**src/rtl/fifo_burst_pkg.sv**
```systemverilog
// Shared types and default widths for the FIFO burst drain engine.
package fifo_burst_pkg;

  localparam int unsigned DEF_DATA_WIDTH = 8;
  localparam int unsigned DEF_LEN_WIDTH  = 8;
  localparam int unsigned DEF_CNT_WIDTH  = 16;

  typedef enum logic [2:0] {
    IDLE    = 3'd0,
    FETCH   = 3'd1,
    CAPTURE = 3'd2,
    SEND    = 3'd3,
    FINISH  = 3'd4
  } state_e;

endpackage

```
**src/rtl/fifo_burst_drain.sv**
```systemverilog
// Drains an upstream synchronous FIFO in length-programmed bursts onto a
// valid/ready stream, flagging the last beat and counting completed bursts.
module fifo_burst_drain
  import fifo_burst_pkg::*;
#(
  parameter int unsigned DATA_WIDTH = DEF_DATA_WIDTH,
  parameter int unsigned LEN_WIDTH  = DEF_LEN_WIDTH,
  parameter int unsigned CNT_WIDTH  = DEF_CNT_WIDTH
) (
  input  logic                  clk,
  input  logic                  rst,
  input  logic                  start,
  input  logic [LEN_WIDTH-1:0]  burst_len,
  input  logic                  abort,
  output logic                  fifo_rd_en,
  input  logic                  fifo_empty,
  input  logic [DATA_WIDTH-1:0] fifo_data,
  output logic                  out_valid,
  input  logic                  out_ready,
  output logic [DATA_WIDTH-1:0] out_data,
  output logic                  out_last,
  output logic                  busy,
  output logic                  done,
  output logic [CNT_WIDTH-1:0]  burst_count
);

  state_e                r_state, w_state;
  logic [LEN_WIDTH-1:0]  r_len, w_len;
  logic [LEN_WIDTH-1:0]  r_beat, w_beat;
  logic                  r_aborted, w_aborted;
  logic                  r_valid, w_valid;
  logic                  r_last, w_last;
  logic [DATA_WIDTH-1:0] r_data, w_data;
  logic                  r_busy, w_busy;
  logic                  r_done, w_done;
  logic [CNT_WIDTH-1:0]  r_count, w_count;
  logic                  w_hs;

  assign w_hs = r_valid && out_ready;

  // Next-state and datapath update; fifo_rd_en is the one combinational output.
  always_comb begin
    w_state    = r_state;
    w_len      = r_len;
    w_beat     = r_beat;
    w_aborted  = r_aborted;
    w_valid    = r_valid;
    w_last     = r_last;
    w_data     = r_data;
    w_count    = r_count;
    w_done     = 1'b0;
    fifo_rd_en = 1'b0;
    unique case (r_state)
      IDLE: begin
        if (start) begin
          w_len   = burst_len;
          w_beat  = '0;
          w_state = (burst_len == '0) ? FINISH : FETCH;
        end
      end
      FETCH: begin
        if (abort) begin
          w_aborted = 1'b1;
          w_state   = FINISH;
        end else begin
          fifo_rd_en = !fifo_empty;
          if (!fifo_empty) w_state = CAPTURE;
        end
      end
      CAPTURE: begin
        // FIFO output moves on while we wait in SEND, so hold our own copy.
        w_data  = fifo_data;
        w_valid = 1'b1;
        w_last  = (r_beat == r_len - LEN_WIDTH'(1));
        w_state = SEND;
      end
      SEND: begin
        if (w_hs) begin
          w_valid = 1'b0;
          w_beat  = r_beat + LEN_WIDTH'(1);
          w_state = r_last ? FINISH : FETCH;
        end
      end
      FINISH: begin
        w_done = 1'b1;
        if (!r_aborted && (r_len != '0)) w_count = r_count + CNT_WIDTH'(1);
        w_last    = 1'b0;
        w_aborted = 1'b0;
        w_state   = IDLE;
      end
      default: w_state = IDLE;
    endcase
    w_busy = (w_state != IDLE);
  end

  always_ff @(posedge clk) begin
    if (rst) r_state <= IDLE;
    else     r_state <= w_state;
  end

  always_ff @(posedge clk) begin
    if (rst) begin
      r_len     <= '0;
      r_beat    <= '0;
      r_aborted <= 1'b0;
      r_valid   <= 1'b0;
      r_last    <= 1'b0;
      r_data    <= '0;
      r_busy    <= 1'b0;
      r_done    <= 1'b0;
      r_count   <= '0;
    end else begin
      r_len     <= w_len;
      r_beat    <= w_beat;
      r_aborted <= w_aborted;
      r_valid   <= w_valid;
      r_last    <= w_last;
      r_data    <= w_data;
      r_busy    <= w_busy;
      r_done    <= w_done;
      r_count   <= w_count;
    end
  end

  assign out_valid   = r_valid;
  assign out_data    = r_data;
  assign out_last    = r_last;
  assign busy        = r_busy;
  assign done        = r_done;
  assign burst_count = r_count;

endmodule

```
**config.mk**
```make
export PLATFORM = asap7
export DESIGN_NAME = fifo_burst_drain
export DESIGN_NICKNAME = d
export VERILOG_FILES = /design/src/rtl/fifo_burst_pkg.sv /design/src/rtl/fifo_burst_drain.sv
export SDC_FILE = /design/constraint.sdc
export NUM_CORES = 1
export LEC_CHECK = 0
export BUFFER_PORTS_ARGS = -buffer_cell BUFx4_ASAP7_75t_R
export CAP_MARGIN = 40
export CORE_MARGIN = 2
export CORE_UTILIZATION = 52
export CORNER = BC
export CTS_BUF_LIST = BUFx8_ASAP7_75t_R
export DETAILED_ROUTE_END_ITERATION = 12
export GPL_TIMING_DRIVEN = 0
export MAX_ROUTING_LAYER = M5
export PLACE_DENSITY = 0.87
export SETUP_SLACK_MARGIN = 50.0
export SLEW_MARGIN = 20
export SYNTH_ARGS = -nofsm -noshare
export SYNTH_HDL_FRONTEND = slang
export SYNTH_SLANG_ARGS = --single-unit
```
**constraint.sdc**
```tcl
# times in ps, capacitances in fF
create_clock -name clk -period 180 [get_ports clk]
set_input_delay 36 -clock clk [delete_from_list [all_inputs] [get_ports clk]]
set_output_delay 36 -clock clk [all_outputs]
set_load 5 [all_outputs]
```
Yosys cells after proc, flatten, opt, wreduce, memory -nomap -nowiden. Index checks and enable logic that the tools add are counted.

Add/subtract/negate cells: 3. Equal/unequal tests: 8. Muxes and demuxes: 18. Reductions and logical operators: 17.

Operators with widths (number): 2-to-1 mux 3 bit (6); adder 16 x 1 -> 16 bit (second input constant) (1); 2-to-1 mux 8 bit (2); one-hot mux 8 bit (2 select lines) (1); one-hot mux 3 bit (4 select lines) (1); adder 8 x 1 -> 8 bit (second input constant) (1); equality test 8 bit (1); zero test 8 bit (1); AND reduction 2 bit (4); nonzero test 2 bit (4); nonzero test 8 bit (1); subtractor 8 x 1 -> 8 bit (second input constant) (1); equality test 3 x 2 -> 1 bit (second input constant) (2); inequality test 2 bit (second input constant) (3); one-hot mux 1 bit (2 select lines) (3); 2-to-1 mux 1 bit (5); equality test 3 x 1 -> 1 bit (second input constant) (1); equality test 3 bit (second input constant) (1); zero test 3 bit (1); AND reduction 3 bit (1); nonzero test 3 bit (1); logical AND 1 bit (2); zero test 1 bit (2).

Bits in registers: 48. Input port bits: 22. Output and inout bits: 29. Logic and storage cells: 56.

Longest topological paths before layout. Gate-level depths: netlist of the first run.

Depth after elaboration: 5. Mapped depth: 7. Mapped depth without buffers: 5.

Worst setup path before layout of the first run. No wires, ideal clock.

Path type: register to register. Start: register r_len[1]. End: register r_count[10] (netlist: burst_count[10]). Library setup time: 14.9 ps. Arrival time: 179.8 ps. Data required time: 165.1 ps. Slack: -14.7 ps. Stages on the path, launching flop included: 7. Path buffers: 1. Clock period less this slack: 194.7 ps. Cells stage by stage: DFFHQNx1 -> AND5x2 -> AND4x1 -> BUFx6f -> OR5x1 -> XNOR2x1 -> AND2x4.

Longest elaborated chain between the ends: 3.

RTL lines: start: declaration (line fifo_burst_drain.sv:28) `logic [LEN_WIDTH-1:0] r_len, w_len;`; start signal: assignment (line fifo_burst_drain.sv:113) `r_len <= w_len;`; nonzero test 8 bit (line fifo_burst_drain.sv:86) `if (!r_aborted && (r_len != '0)) w_count = r_count + CNT_WIDTH'(1);`; logical AND 1 bit (line fifo_burst_drain.sv:86); AND reduction 2 bit (no line); end signal: assignment (line fifo_burst_drain.sv:121) `r_count <= w_count;`; end: declaration (line fifo_burst_drain.sv:36) `logic [CNT_WIDTH-1:0] r_count, w_count;`.

No other way between the ends. A chain may end at the register's enable or synchronous reset.

Worst setup path after layout of the first run.
Start: register r_state[2]. End: output fifo_rd_en.

Longest elaborated chain between the ends: 2.

RTL lines: start: declaration (line fifo_burst_drain.sv:27) `state_e r_state, w_state;`; start signal: assignment (line fifo_burst_drain.sv:98) `else r_state <= w_state;`; equality test 3 x 1 -> 1 bit (line fifo_burst_drain.sv:53) `unique case (r_state)`; 2-to-1 mux 1 bit (line fifo_burst_drain.sv:53); end: declaration (line fifo_burst_drain.sv:15) `output logic fifo_rd_en,`.

No other way between the ends.

==> results of run 1 <==
## area by class of cell
type / count / area (um^2) / share of cell area
timing repair buffer: 126 / 13.84 / 0.2550
clock inverter: 3 / 0.1895 / 0.003493
inverter: 44 / 2.347 / 0.04326
tap: 60 / 1.750 / 0.03224
sequential: 48 / 14.07 / 0.2593
multi-input combinational: 173 / 19.55 / 0.3603
clock buffer: 5 / 0.8748 / 0.01612
buffer: 12 / 1.648 / 0.03036
## critical path: stages (launching register included)
cell,delay (ps)
DFFHQNx1,39
BUFx6f,15
INVx4,5
OR5x1,35
INVx2,9
BUFx6f,14
## cell usage after synthesis
| cell | count | area, um^2 |
|---|---|---|
| AND2x2 | 10 | 0.8748 |
| AND2x4 | 4 | 0.5832 |
| AND3x1 | 13 | 1.137 |
| AND4x1 | 5 | 0.5103 |
| AND5x1 | 1 | 0.1166 |
| AND5x2 | 1 | 0.2916 |
| AO21x1 | 7 | 0.6124 |
| AO21x2 | 1 | 0.1021 |
| AOI211x1 | 1 | 0.1750 |
| AOI21x1 | 3 | 0.3499 |
| BUFx2 | 7 | 0.5103 |
| BUFx3 | 2 | 0.1750 |
| BUFx6f | 3 | 0.4374 |
| DFFHQNx1 | 48 | 14.00 |
| INVx1 | 43 | 1.881 |
| INVx2 | 1 | 0.05832 |
| NAND2x1 | 18 | 1.575 |
| NAND2x2 | 1 | 0.1458 |
| NAND3x1 | 2 | 0.3208 |
| NOR2x1 | 4 | 0.3499 |
| NOR3x1 | 1 | 0.1604 |
| NOR3x2 | 1 | 0.2916 |
| OA211x2 | 21 | 2.449 |
| OA21x2 | 10 | 1.021 |
| OAI21x1 | 8 | 0.9331 |
| OR2x2 | 10 | 0.8748 |
| OR3x1 | 15 | 1.312 |
| OR3x2 | 3 | 0.3062 |
| OR4x1 | 7 | 0.7144 |
| OR4x2 | 1 | 0.1166 |
| OR5x1 | 7 | 0.8165 |
| XNOR2x1 | 8 | 1.400 |
| XNOR2x2 | 7 | 1.123 |
| XOR2x2 | 3 | 0.4811 |
## routing by layer
metal,track usage,vias to the layer above,share of wire
M4,0.03393,30,0.12
M6,-,0,0
M2,0.1477,1654,0.33
M1,-,1187,-
M7,-,-,0
M3,0.1539,235,0.52
M5,0.01833,0,0.030
## metrics by stage
stage,utilization,instance area (um^2),worst slack [ps]
finish,0.8109,54.27,-12.33
global route,0.8109,54.27,-16.08
CTS,0.7754,51.89,-11.34
detailed placement,0.6505,43.54,-21.71
global placement,0.6505,43.54,-20.80
floorplan,-,36.79,-13.63
## logic make-up after synthesis
logic type / after synthesis / share of synthesized area
and+or+nand+nor: 104 / 0.2900
DFF: 48 / 0.3866
xor gates and xnor gates: 18 / 0.08296
AOI/OAI and AO/OA: 51 / 0.1559
buffers and inverters: 56 / 0.08458
## cell usage in the layout, fill, tap and decap left out, types with 8 or more instances in the layout
master and count:
INVx1 25, BUFx3 63, NAND2x1 16, OA211x2 21
OAI21x1 8, OR3x1 14, OR2x2 10, DFFHQNx1 43
BUFx6f 47, INVx2 14, AND2x2 9, XNOR2x1 8
AND3x1 12, OA21x2 10, BUFx4 21
## path summary, 6_finish.rpt
path | from | endpoint | slack [ps]
max | r_state[2]$_SDFF_PP0_ | fifo_rd_en | -12
min | rst | out_valid$_SDFFE_PP0P_ | 19
max reg2reg | r_state[0]$_SDFF_PP0_ | burst_count[10]$_SDFFE_PP0P_ | -9
min reg2reg | r_beat[7]$_SDFFE_PP0P_ | r_beat[7]$_SDFFE_PP0P_ | 53
## registers in the layout, indices dropped and copies added, names as in the netlist
name and cells:
busy 1, r_beat 8, r_aborted 1, out_valid 1
r_state 3, r_len 8, out_last 1, done 1
out_data 8, burst_count 16
## timing repair
item	in CTS	in global routing
resized for setup	100	14
setup endpoints to repair	74	77
setup buffers	55	19
cloned	2	1
pin swaps	26	22
## power by group
part	switching, mW	internal, mW
logic	0.0978	0.135
registers	0.0125	0.423
clock network	0.142	0.134
total	0.252	0.692
==> flow_summary.yaml, run 1 <==
worst_setup_path:
  reg2reg_depth: 6
  crit_type: "flop to primary output"
  cp.required_ps: 144
  path_max_fanout: 3
  crit_path_end_kind: "primary output"
  cp-start-kind: "flop"
  crit_arrival_ps: 156
detailed_routing:
  drc: 0
  vias_per_cell: 6.594
  dr.pass1.iters: 4
  vias: 3106
  antenna_left: 0
  dr_wl_m3_um: 526
  drt-total-wl_mm: 1.011
  drt-m2-wl_um: 335
  drt_iter0_markers: 67
  wl_m4_um: 119
  wl_per_cell_um: 2.146
cells_and_area:
  syn2layout_area_growth_pct: 49.90
  finish.net_count: 432
  fill_cells: 235
  antenna_cells: 0
  final_cells: 471
  post_route_cells_drive_above_1_share: 0.6107
worst_hold_path:
  holdPathStages: 2
  hold_path_class: "input pin to flop"
cts:
  clock_sinks: 48
  cts.path.max_buffers: 2
  hold_buffers: 0
  cts_tree: "done"
  ctsRootBufferMaster: "BUFx8"
  cts_htree_levels: 2
  clk_pin_slew_ps: 15
  cts_made_buffers: 5
  clock_latency_ps: 38
status:
  violations: "negative setup slack"
  status: "finished, violations left"
grt:
  grt_pass1_wl_mm: 1.435
  grt_overflow: 0
  grt_util_all_layers: 0.09518
  grt_max_degree: 15
  grt_pass1_vias: 2936
die:
  ios: 51
  core_um2: 66.92
  row_count: 30
  die_area_um2: 152.4
  fp.dieW_um: 12.34
  die_y_um: 12.34
  start_util: 0.5410
placed_design:
  port_buffers: 49
  gp_congestion: 0.6074
  dp.cells: 386
  hpwl_um: 553.9
power:
  ir_worst_vdd_mv: 6.267
  powerDensity_nw_per_um2: 17390
  cellLeakagePower_nw: 46.21
  finalPower_uw: 943.7
sta:
  fmax_mhz: 5199
  setup_viol: 15
  clock-skew-final_ps: 2.830
  drv_slew: 0
  tightest_slew_ps: 44.31
  relSlewSlack: 0.8615
  min_period_ps: 192.3
  rsz0062_at_grt: "true"
  fin_setup_tns_ps: -63.61
  hold_ws_ps: 19.40
  fin_ws_ps: -12.33
  post-route-period-util: 1.069
  hold_violations: 0
synth:
  syn_area_um2: 36.20
  syn_inst: 277
  synth_fp_nets: 299
  avgSynthCellArea_um2: 0.1307
  synth_seq_cells: 48
  synth_warnings: 1
  seq_area_frac_synth: 0.3866
  synth_cell_types: 34
job:
  max-cap-violations: 0
(Power assumes the default switching activity.)
==> inputs of run 2 (changes only) <==
--- a/config.mk
+++ b/config.mk
@@ -15,6 +15,7 @@
 export GPL_TIMING_DRIVEN = 0
 export MAX_ROUTING_LAYER = M5
 export PLACE_DENSITY = 0.87
+export RECOVER_POWER = 100
 export SETUP_SLACK_MARGIN = 50.0
 export SLEW_MARGIN = 20
 export SYNTH_ARGS = -nofsm -noshare
==> run 2 against run 1 <==
Net effect: the flow still finishes with violations (negative setup slack); critical path type unchanged; sequential share of layout area rose by 0.91 points; combinational power shrank 5%; clock-buffer cell count unchanged; highest routed layer unchanged; critical endpoint unchanged; via count increased by 0.52%.
==> flow_summary.yaml, run 2 (synthesis results as in run 1) <==
job:
  max-cap-violations: 0
cells_and_area:
  finish.net_count: 432
  fill_cells: 281
  post_route_cells_drive_above_1_share: 0.6010
  largest_reg_flops: 16
  layout_common_cells: "BUFx3 (55), DFFHQNx1 (43), BUFx2 (30)"
  seq_area_um2: 14.07
  antenna_cells: 0
  final_cell_area_um2: 52.43
  fin_util: 0.7834
  layout_commonest_cell: "BUFx3"
  multiInputGateArea_um2: 19.39
  syn2layout_area_growth_pct: 44.83
cts:
  clock_latency_ps: 39
  cts_made_buffers: 5
  cts.path.max_buffers: 2
  hold_buffers: 0
  clk_pin_slew_ps: 15
  cts_tree: "done"
  clock_sinks: 48
  ctsRootBufferMaster: "BUFx8"
  cts_htree_levels: 2
die:
  row_count: 30
  die_y_um: 12.34
  fp.dieW_um: 12.34
  start_util: 0.5410
  die_area_um2: 152.4
  ios: 51
  core_um2: 66.92
detailed_routing:
  wl_per_cell_um: 2.140
  drt-total-wl_mm: 1.008
  vias_per_cell: 6.628
  dr.pass1.iters: 4
  drc: 0
  antenna_left: 0
  vias: 3122
  drt_iter0_markers: 76
grt:
  grt_pass1_vias: 2936
  grt_util_all_layers: 0.09518
  grt_max_degree: 15
  use_m2: 0.1477
  grt_pass1_wl_mm: 1.435
  use_m4: 0.03393
  grt_overflow: 0
  use_m3: 0.1539
  grt.busiest_layer: "M3"
worst_setup_path:
  cp-start-kind: "flop"
  cp.required_ps: 144
  path_max_fanout: 3
  path_cells: "BUFx6f > INVx4 > OR5x1 > INVx2 > BUFx6f"
  slowest_stage: "DFFHQNx1"
  cp.buffers_inverters: 4
  crit_type: "flop to primary output"
  critPathMostFrequentCell: "BUFx6f"
  cp_top_family: "buffers and inverters"
  crit_path_end_kind: "primary output"
  crit_arrival_ps: 156
  critPathMaxStageDelay_ps: 39
sta:
  fmax_mhz: 5199
  post-route-period-util: 1.069
  tightest_slew_ps: 43.80
  rsz0062_at_grt: "true"
  relSlewSlack: 0.8631
  hold_ws_ps: 18.88
  min_period_ps: 192.3
  drv_slew: 0
  hold_violations: 0
  fin_setup_tns_ps: -67.43
  clock-skew-final_ps: 3.416
  setup_viol: 15
  fin_ws_ps: -12.35
power:
  finalPower_uw: 932.3
  cellLeakagePower_nw: 42.60
  powerDensity_nw_per_um2: 17780
  ir_worst_vdd_mv: 6.273
placed_design:
  port_buffers: 49
  hpwl_um: 553.9
  place_area_um2: 43.54
  gp_congestion: 0.6074
worst_hold_path:
  hold_path_class: "input pin to flop"
status:
  status: "finished, violations left"
  violations: "negative setup slack"
==> run 2: cell count changes in the layout (fill, tap and decap cells not counted) <==
cell     previous run  this run
INVx2              14        10
INVx1              25        29
BUFx3              63        55
AND2x2              9        10
BUFx2               3        30
AND3x2              0         1
AND3x4              1         0
AND2x4              5         4
BUFx12f             2         1
BUFx6f             47        29
==> run 2: what timing repair did <==
item	in CTS	in global routing
setup buffers	55	19
endpoints found under the setup margin	74	77
gates resized for setup	100	14
cloned	2	1
pin swaps	26	22
==> run 2: metal layers <==
metal / routed length, um / vias to the layer above / part of all wire
M1: - / 1188 / -
M2: 340 / 1664 / 0.34
M3: 522 / 230 / 0.52
M4: 112 / 40 / 0.11
M5: 33 / 0 / 0.033
M6: 0 / 0 / 0
M7: 0 / - / 0
==> run 2: final cells by class <==
cell class | count | area share
inverter | 44 | 0.04366
timing repair buffer | 126 | 0.2380
sequential | 48 | 0.2684
buffer | 12 | 0.02642
tap | 60 | 0.03337
clock inverter | 3 | 0.003615
multi-input combinational | 173 | 0.3699
clock buffer | 5 | 0.01669
==> run 2: power breakdown <==
| group | internal [mW] | switching, mW |
|---|---|---|
| Combinational | 0.125 | 0.0956 |
| Sequential | 0.423 | 0.0125 |
| Clock | 0.134 | 0.143 |
==> run 2: worst register-to-register path: stages, from the launching register on <==
cell and delay [ps]:
DFFHQNx2 44, AND5x2 31, AND4x2 34, BUFx6f 18
OR5x1 19, XNOR2x1 19, AND2x4 16
==> run 2: metrics by stage <==
step | setup WS (ps) | std cells
final | -12.35 | 471
after global routing | -16.08 | 471
after CTS | -11.34 | 451
after detailed placement | -21.71 | 386
after global placement | -20.80 | 386
after floorplan | -13.63 | 277
==> run 2: worst paths after layout <==
path,slack (ps),to,from,cells past startpoint
min,19,out_valid$_SDFFE_PP0P_,rst,2
max reg2reg,-8,burst_count[10]$_SDFFE_PP0P_,r_len[0]$_SDFFE_PP0P_,6
max,-12,fifo_rd_en,r_state[2]$_SDFF_PP0_,5
min reg2reg,53,r_beat[7]$_SDFFE_PP0P_,r_beat[7]$_SDFFE_PP0P_,2
==> inputs of run 3 (changes only) <==
--- a/config.mk
+++ b/config.mk
@@ -5,16 +5,16 @@
 export SDC_FILE = /design/constraint.sdc
 export NUM_CORES = 1
 export LEC_CHECK = 0
-export BUFFER_PORTS_ARGS = -buffer_cell BUFx4_ASAP7_75t_R
 export CAP_MARGIN = 40
 export CORE_MARGIN = 2
-export CORE_UTILIZATION = 52
+export CORE_UTILIZATION = 53
 export CORNER = BC
 export CTS_BUF_LIST = BUFx8_ASAP7_75t_R
 export DETAILED_ROUTE_END_ITERATION = 12
+export DONT_BUFFER_PORTS = 1
 export GPL_TIMING_DRIVEN = 0
 export MAX_ROUTING_LAYER = M5
-export PLACE_DENSITY = 0.87
+export PLACE_DENSITY = 0.81
 export RECOVER_POWER = 100
 export SETUP_SLACK_MARGIN = 50.0
 export SLEW_MARGIN = 20
==> run 3 against run 2 <==
Net effect: the run still ends with negative setup slack unresolved; global-route usage down 0.90 points; first-iteration DRC count down 41%; clock-buffer cell count up 1.
==> flow_summary.yaml, run 3 (synthesis results as in run 1) <==
worst_setup_path:
  path_cells: "BUFx6f > NAND2x2 > OR3x1 > BUFx6f > OR5x1 > XNOR2x1 > AND2x4"
  crit_type: "flop to flop"
  crit_arrival_ps: 219
  r2r_setup_slack_ps: -5
  crit_path_end_kind: "flop"
  slowest_stage: "DFFHQNx1"
  cp.buffers_inverters: 2
  critPathMaxStageDelay_ps: 39
  path_max_fanout: 5
  cp.required_ps: 214
  critPathMostFrequentCell: "BUFx6f"
  cp-start-kind: "flop"
  cp_top_family: "simple AND/OR/NAND/NOR gates"
grt:
  grt_pass1_vias: 2603
  use_m3: 0.1330
  grt_pass1_wl_mm: 1.285
  grt_max_degree: 16
  grt_overflow: 0
  use_m4: 0.03966
  grt.busiest_layer: "M3"
  use_m2: 0.1319
  grt_util_all_layers: 0.08619
sta:
  fin_setup_tns_ps: -20.76
  min_period_ps: 184.6
  rsz0062_at_grt: "true"
  fin_ws_ps: -4.584
  relSlewSlack: 0.8521
  post-route-period-util: 1.025
  fmax_mhz: 5418
  hold_ws_ps: 5.860
  clock-skew-final_ps: 2.043
  setup_viol: 9
  drv_slew: 0
  hold_violations: 0
  tightest_slew_ps: 47.34
status:
  status: "finished, violations left"
  violations: "negative setup slack"
detailed_routing:
  drt-m2-wl_um: 297
  antenna_left: 0
  drt_iter0_markers: 45
  vias_per_cell: 6.951
  drc: 0
  dr_wl_m3_um: 423
  vias: 2829
  wl_per_cell_um: 2.143
  drt-total-wl_um: 872
  dr.pass1.iters: 4
  wl_m4_um: 128
cells_and_area:
  final_cells: 407
  finish.net_count: 368
  final_cell_area_um2: 46.79
  layout_commonest_cell: "DFFHQNx1"
  syn2layout_area_growth_pct: 29.24
  layout_common_cells: "DFFHQNx1 (43), BUFx3 (42), INVx1 (29)"
  largest_reg_flops: 16
  antenna_cells: 0
  fin_util: 0.7037
  post_route_cells_drive_above_1_share: 0.5389
cts:
  hold_buffers: 0
  ctsRootBufferMaster: "BUFx8"
  clk_pin_slew_ps: 15
  cts_htree_levels: 2
  cts.path.max_buffers: 2
  clock_sinks: 48
  cts_tree: "done"
  clock_latency_ps: 38
  cts_made_buffers: 5
placed_design:
  port_buffers: 0
  gp_congestion: 0.6065
  dp_slack_ps: -23.13
  dp.cells: 337
  place_area_um2: 38.53
  hpwl_um: 533.3
die:
  start_util: 0.5445
  fp.dieW_um: 12.26
  core_um2: 66.48
  die_y_um: 12.26
  die_area_um2: 150.4
  ios: 51
  row_count: 30
worst_hold_path:
  hold_path_class: "input pin to flop"
power:
  power_frac_seq: 0.465
  p_clk_frac: 0.325
  sw_frac_of_total: 0.2623
  power_switching_uw: 245.0
  powerDensity_nw_per_um2: 19970
  ir_worst_vdd_mv: 7.054
  p_int_uw: 689.1
  comb_power_share: 0.210
  cellLeakagePower_nw: 36.94
  finalPower_uw: 934.2
job:
  max-cap-violations: 0
[run 3: worst reg2reg max path: cells and delay by family, from the launching register on]
kind	cells	stage delay, ps
xor gates and xnor gates	1	19
buffers and inverters	2	34
DFF	1	39
and+or+nand+nor	4	90
[run 3: per-layer routing]
metal,vias up,part of all wire
M7,-,0
M6,0,0
M5,0,0.026
M4,26,0.15
M3,192,0.49
M2,1550,0.34
M1,1061,-
[run 3: path summary, 6_finish.rpt]
check / from / endpoint / cells after the start
min: fifo_data[0] / out_data[0]$_SDFFE_PP0P_ / 1
max reg2reg: r_state[1]$_SDFF_PP0_ / burst_count[10]$_SDFFE_PP0P_ / 7
min reg2reg: r_beat[7]$_SDFFE_PP0P_ / r_beat[7]$_SDFFE_PP0P_ / 2
max: r_state[1]$_SDFF_PP0_ / burst_count[10]$_SDFFE_PP0P_ / 7
[run 3: cell type report]
cell class	count	area (um^2)
clock inverter	2	0.1750
tap	60	1.750
inverter	44	2.420
sequential	48	14.07
multi-input combinational	173	19.67
timing repair buffer	62	6.124
buffer	12	1.531
fill	303	19.70
clock buffer	6	1.050
[run 3: power by group through the flow]
stage / Combinational, mW / Clock [mW] / Sequential [mW]
2_1_floorplan: 0.125 / 0 / 0.450
3_3_place_gp: 0.135 / 0 / 0.452
3_5_place_dp: 0.135 / 0 / 0.452
4_1_cts: 0.178 / 0.304 / 0.436
5_1_grt: 0.201 / 0.315 / 0.435
6_report: 0.196 / 0.304 / 0.435
[run 3: what timing repair did]
| item | CTS | global route |
|---|---|---|
| cloned | 4 | 0 |
| gates resized for setup | 65 | 16 |
| endpoints found under the hold margin | 0 | 0 |
| setup buffers | 43 | 15 |
| pin swaps | 29 | 24 |
| endpoints found under the setup margin | 73 | 75 |
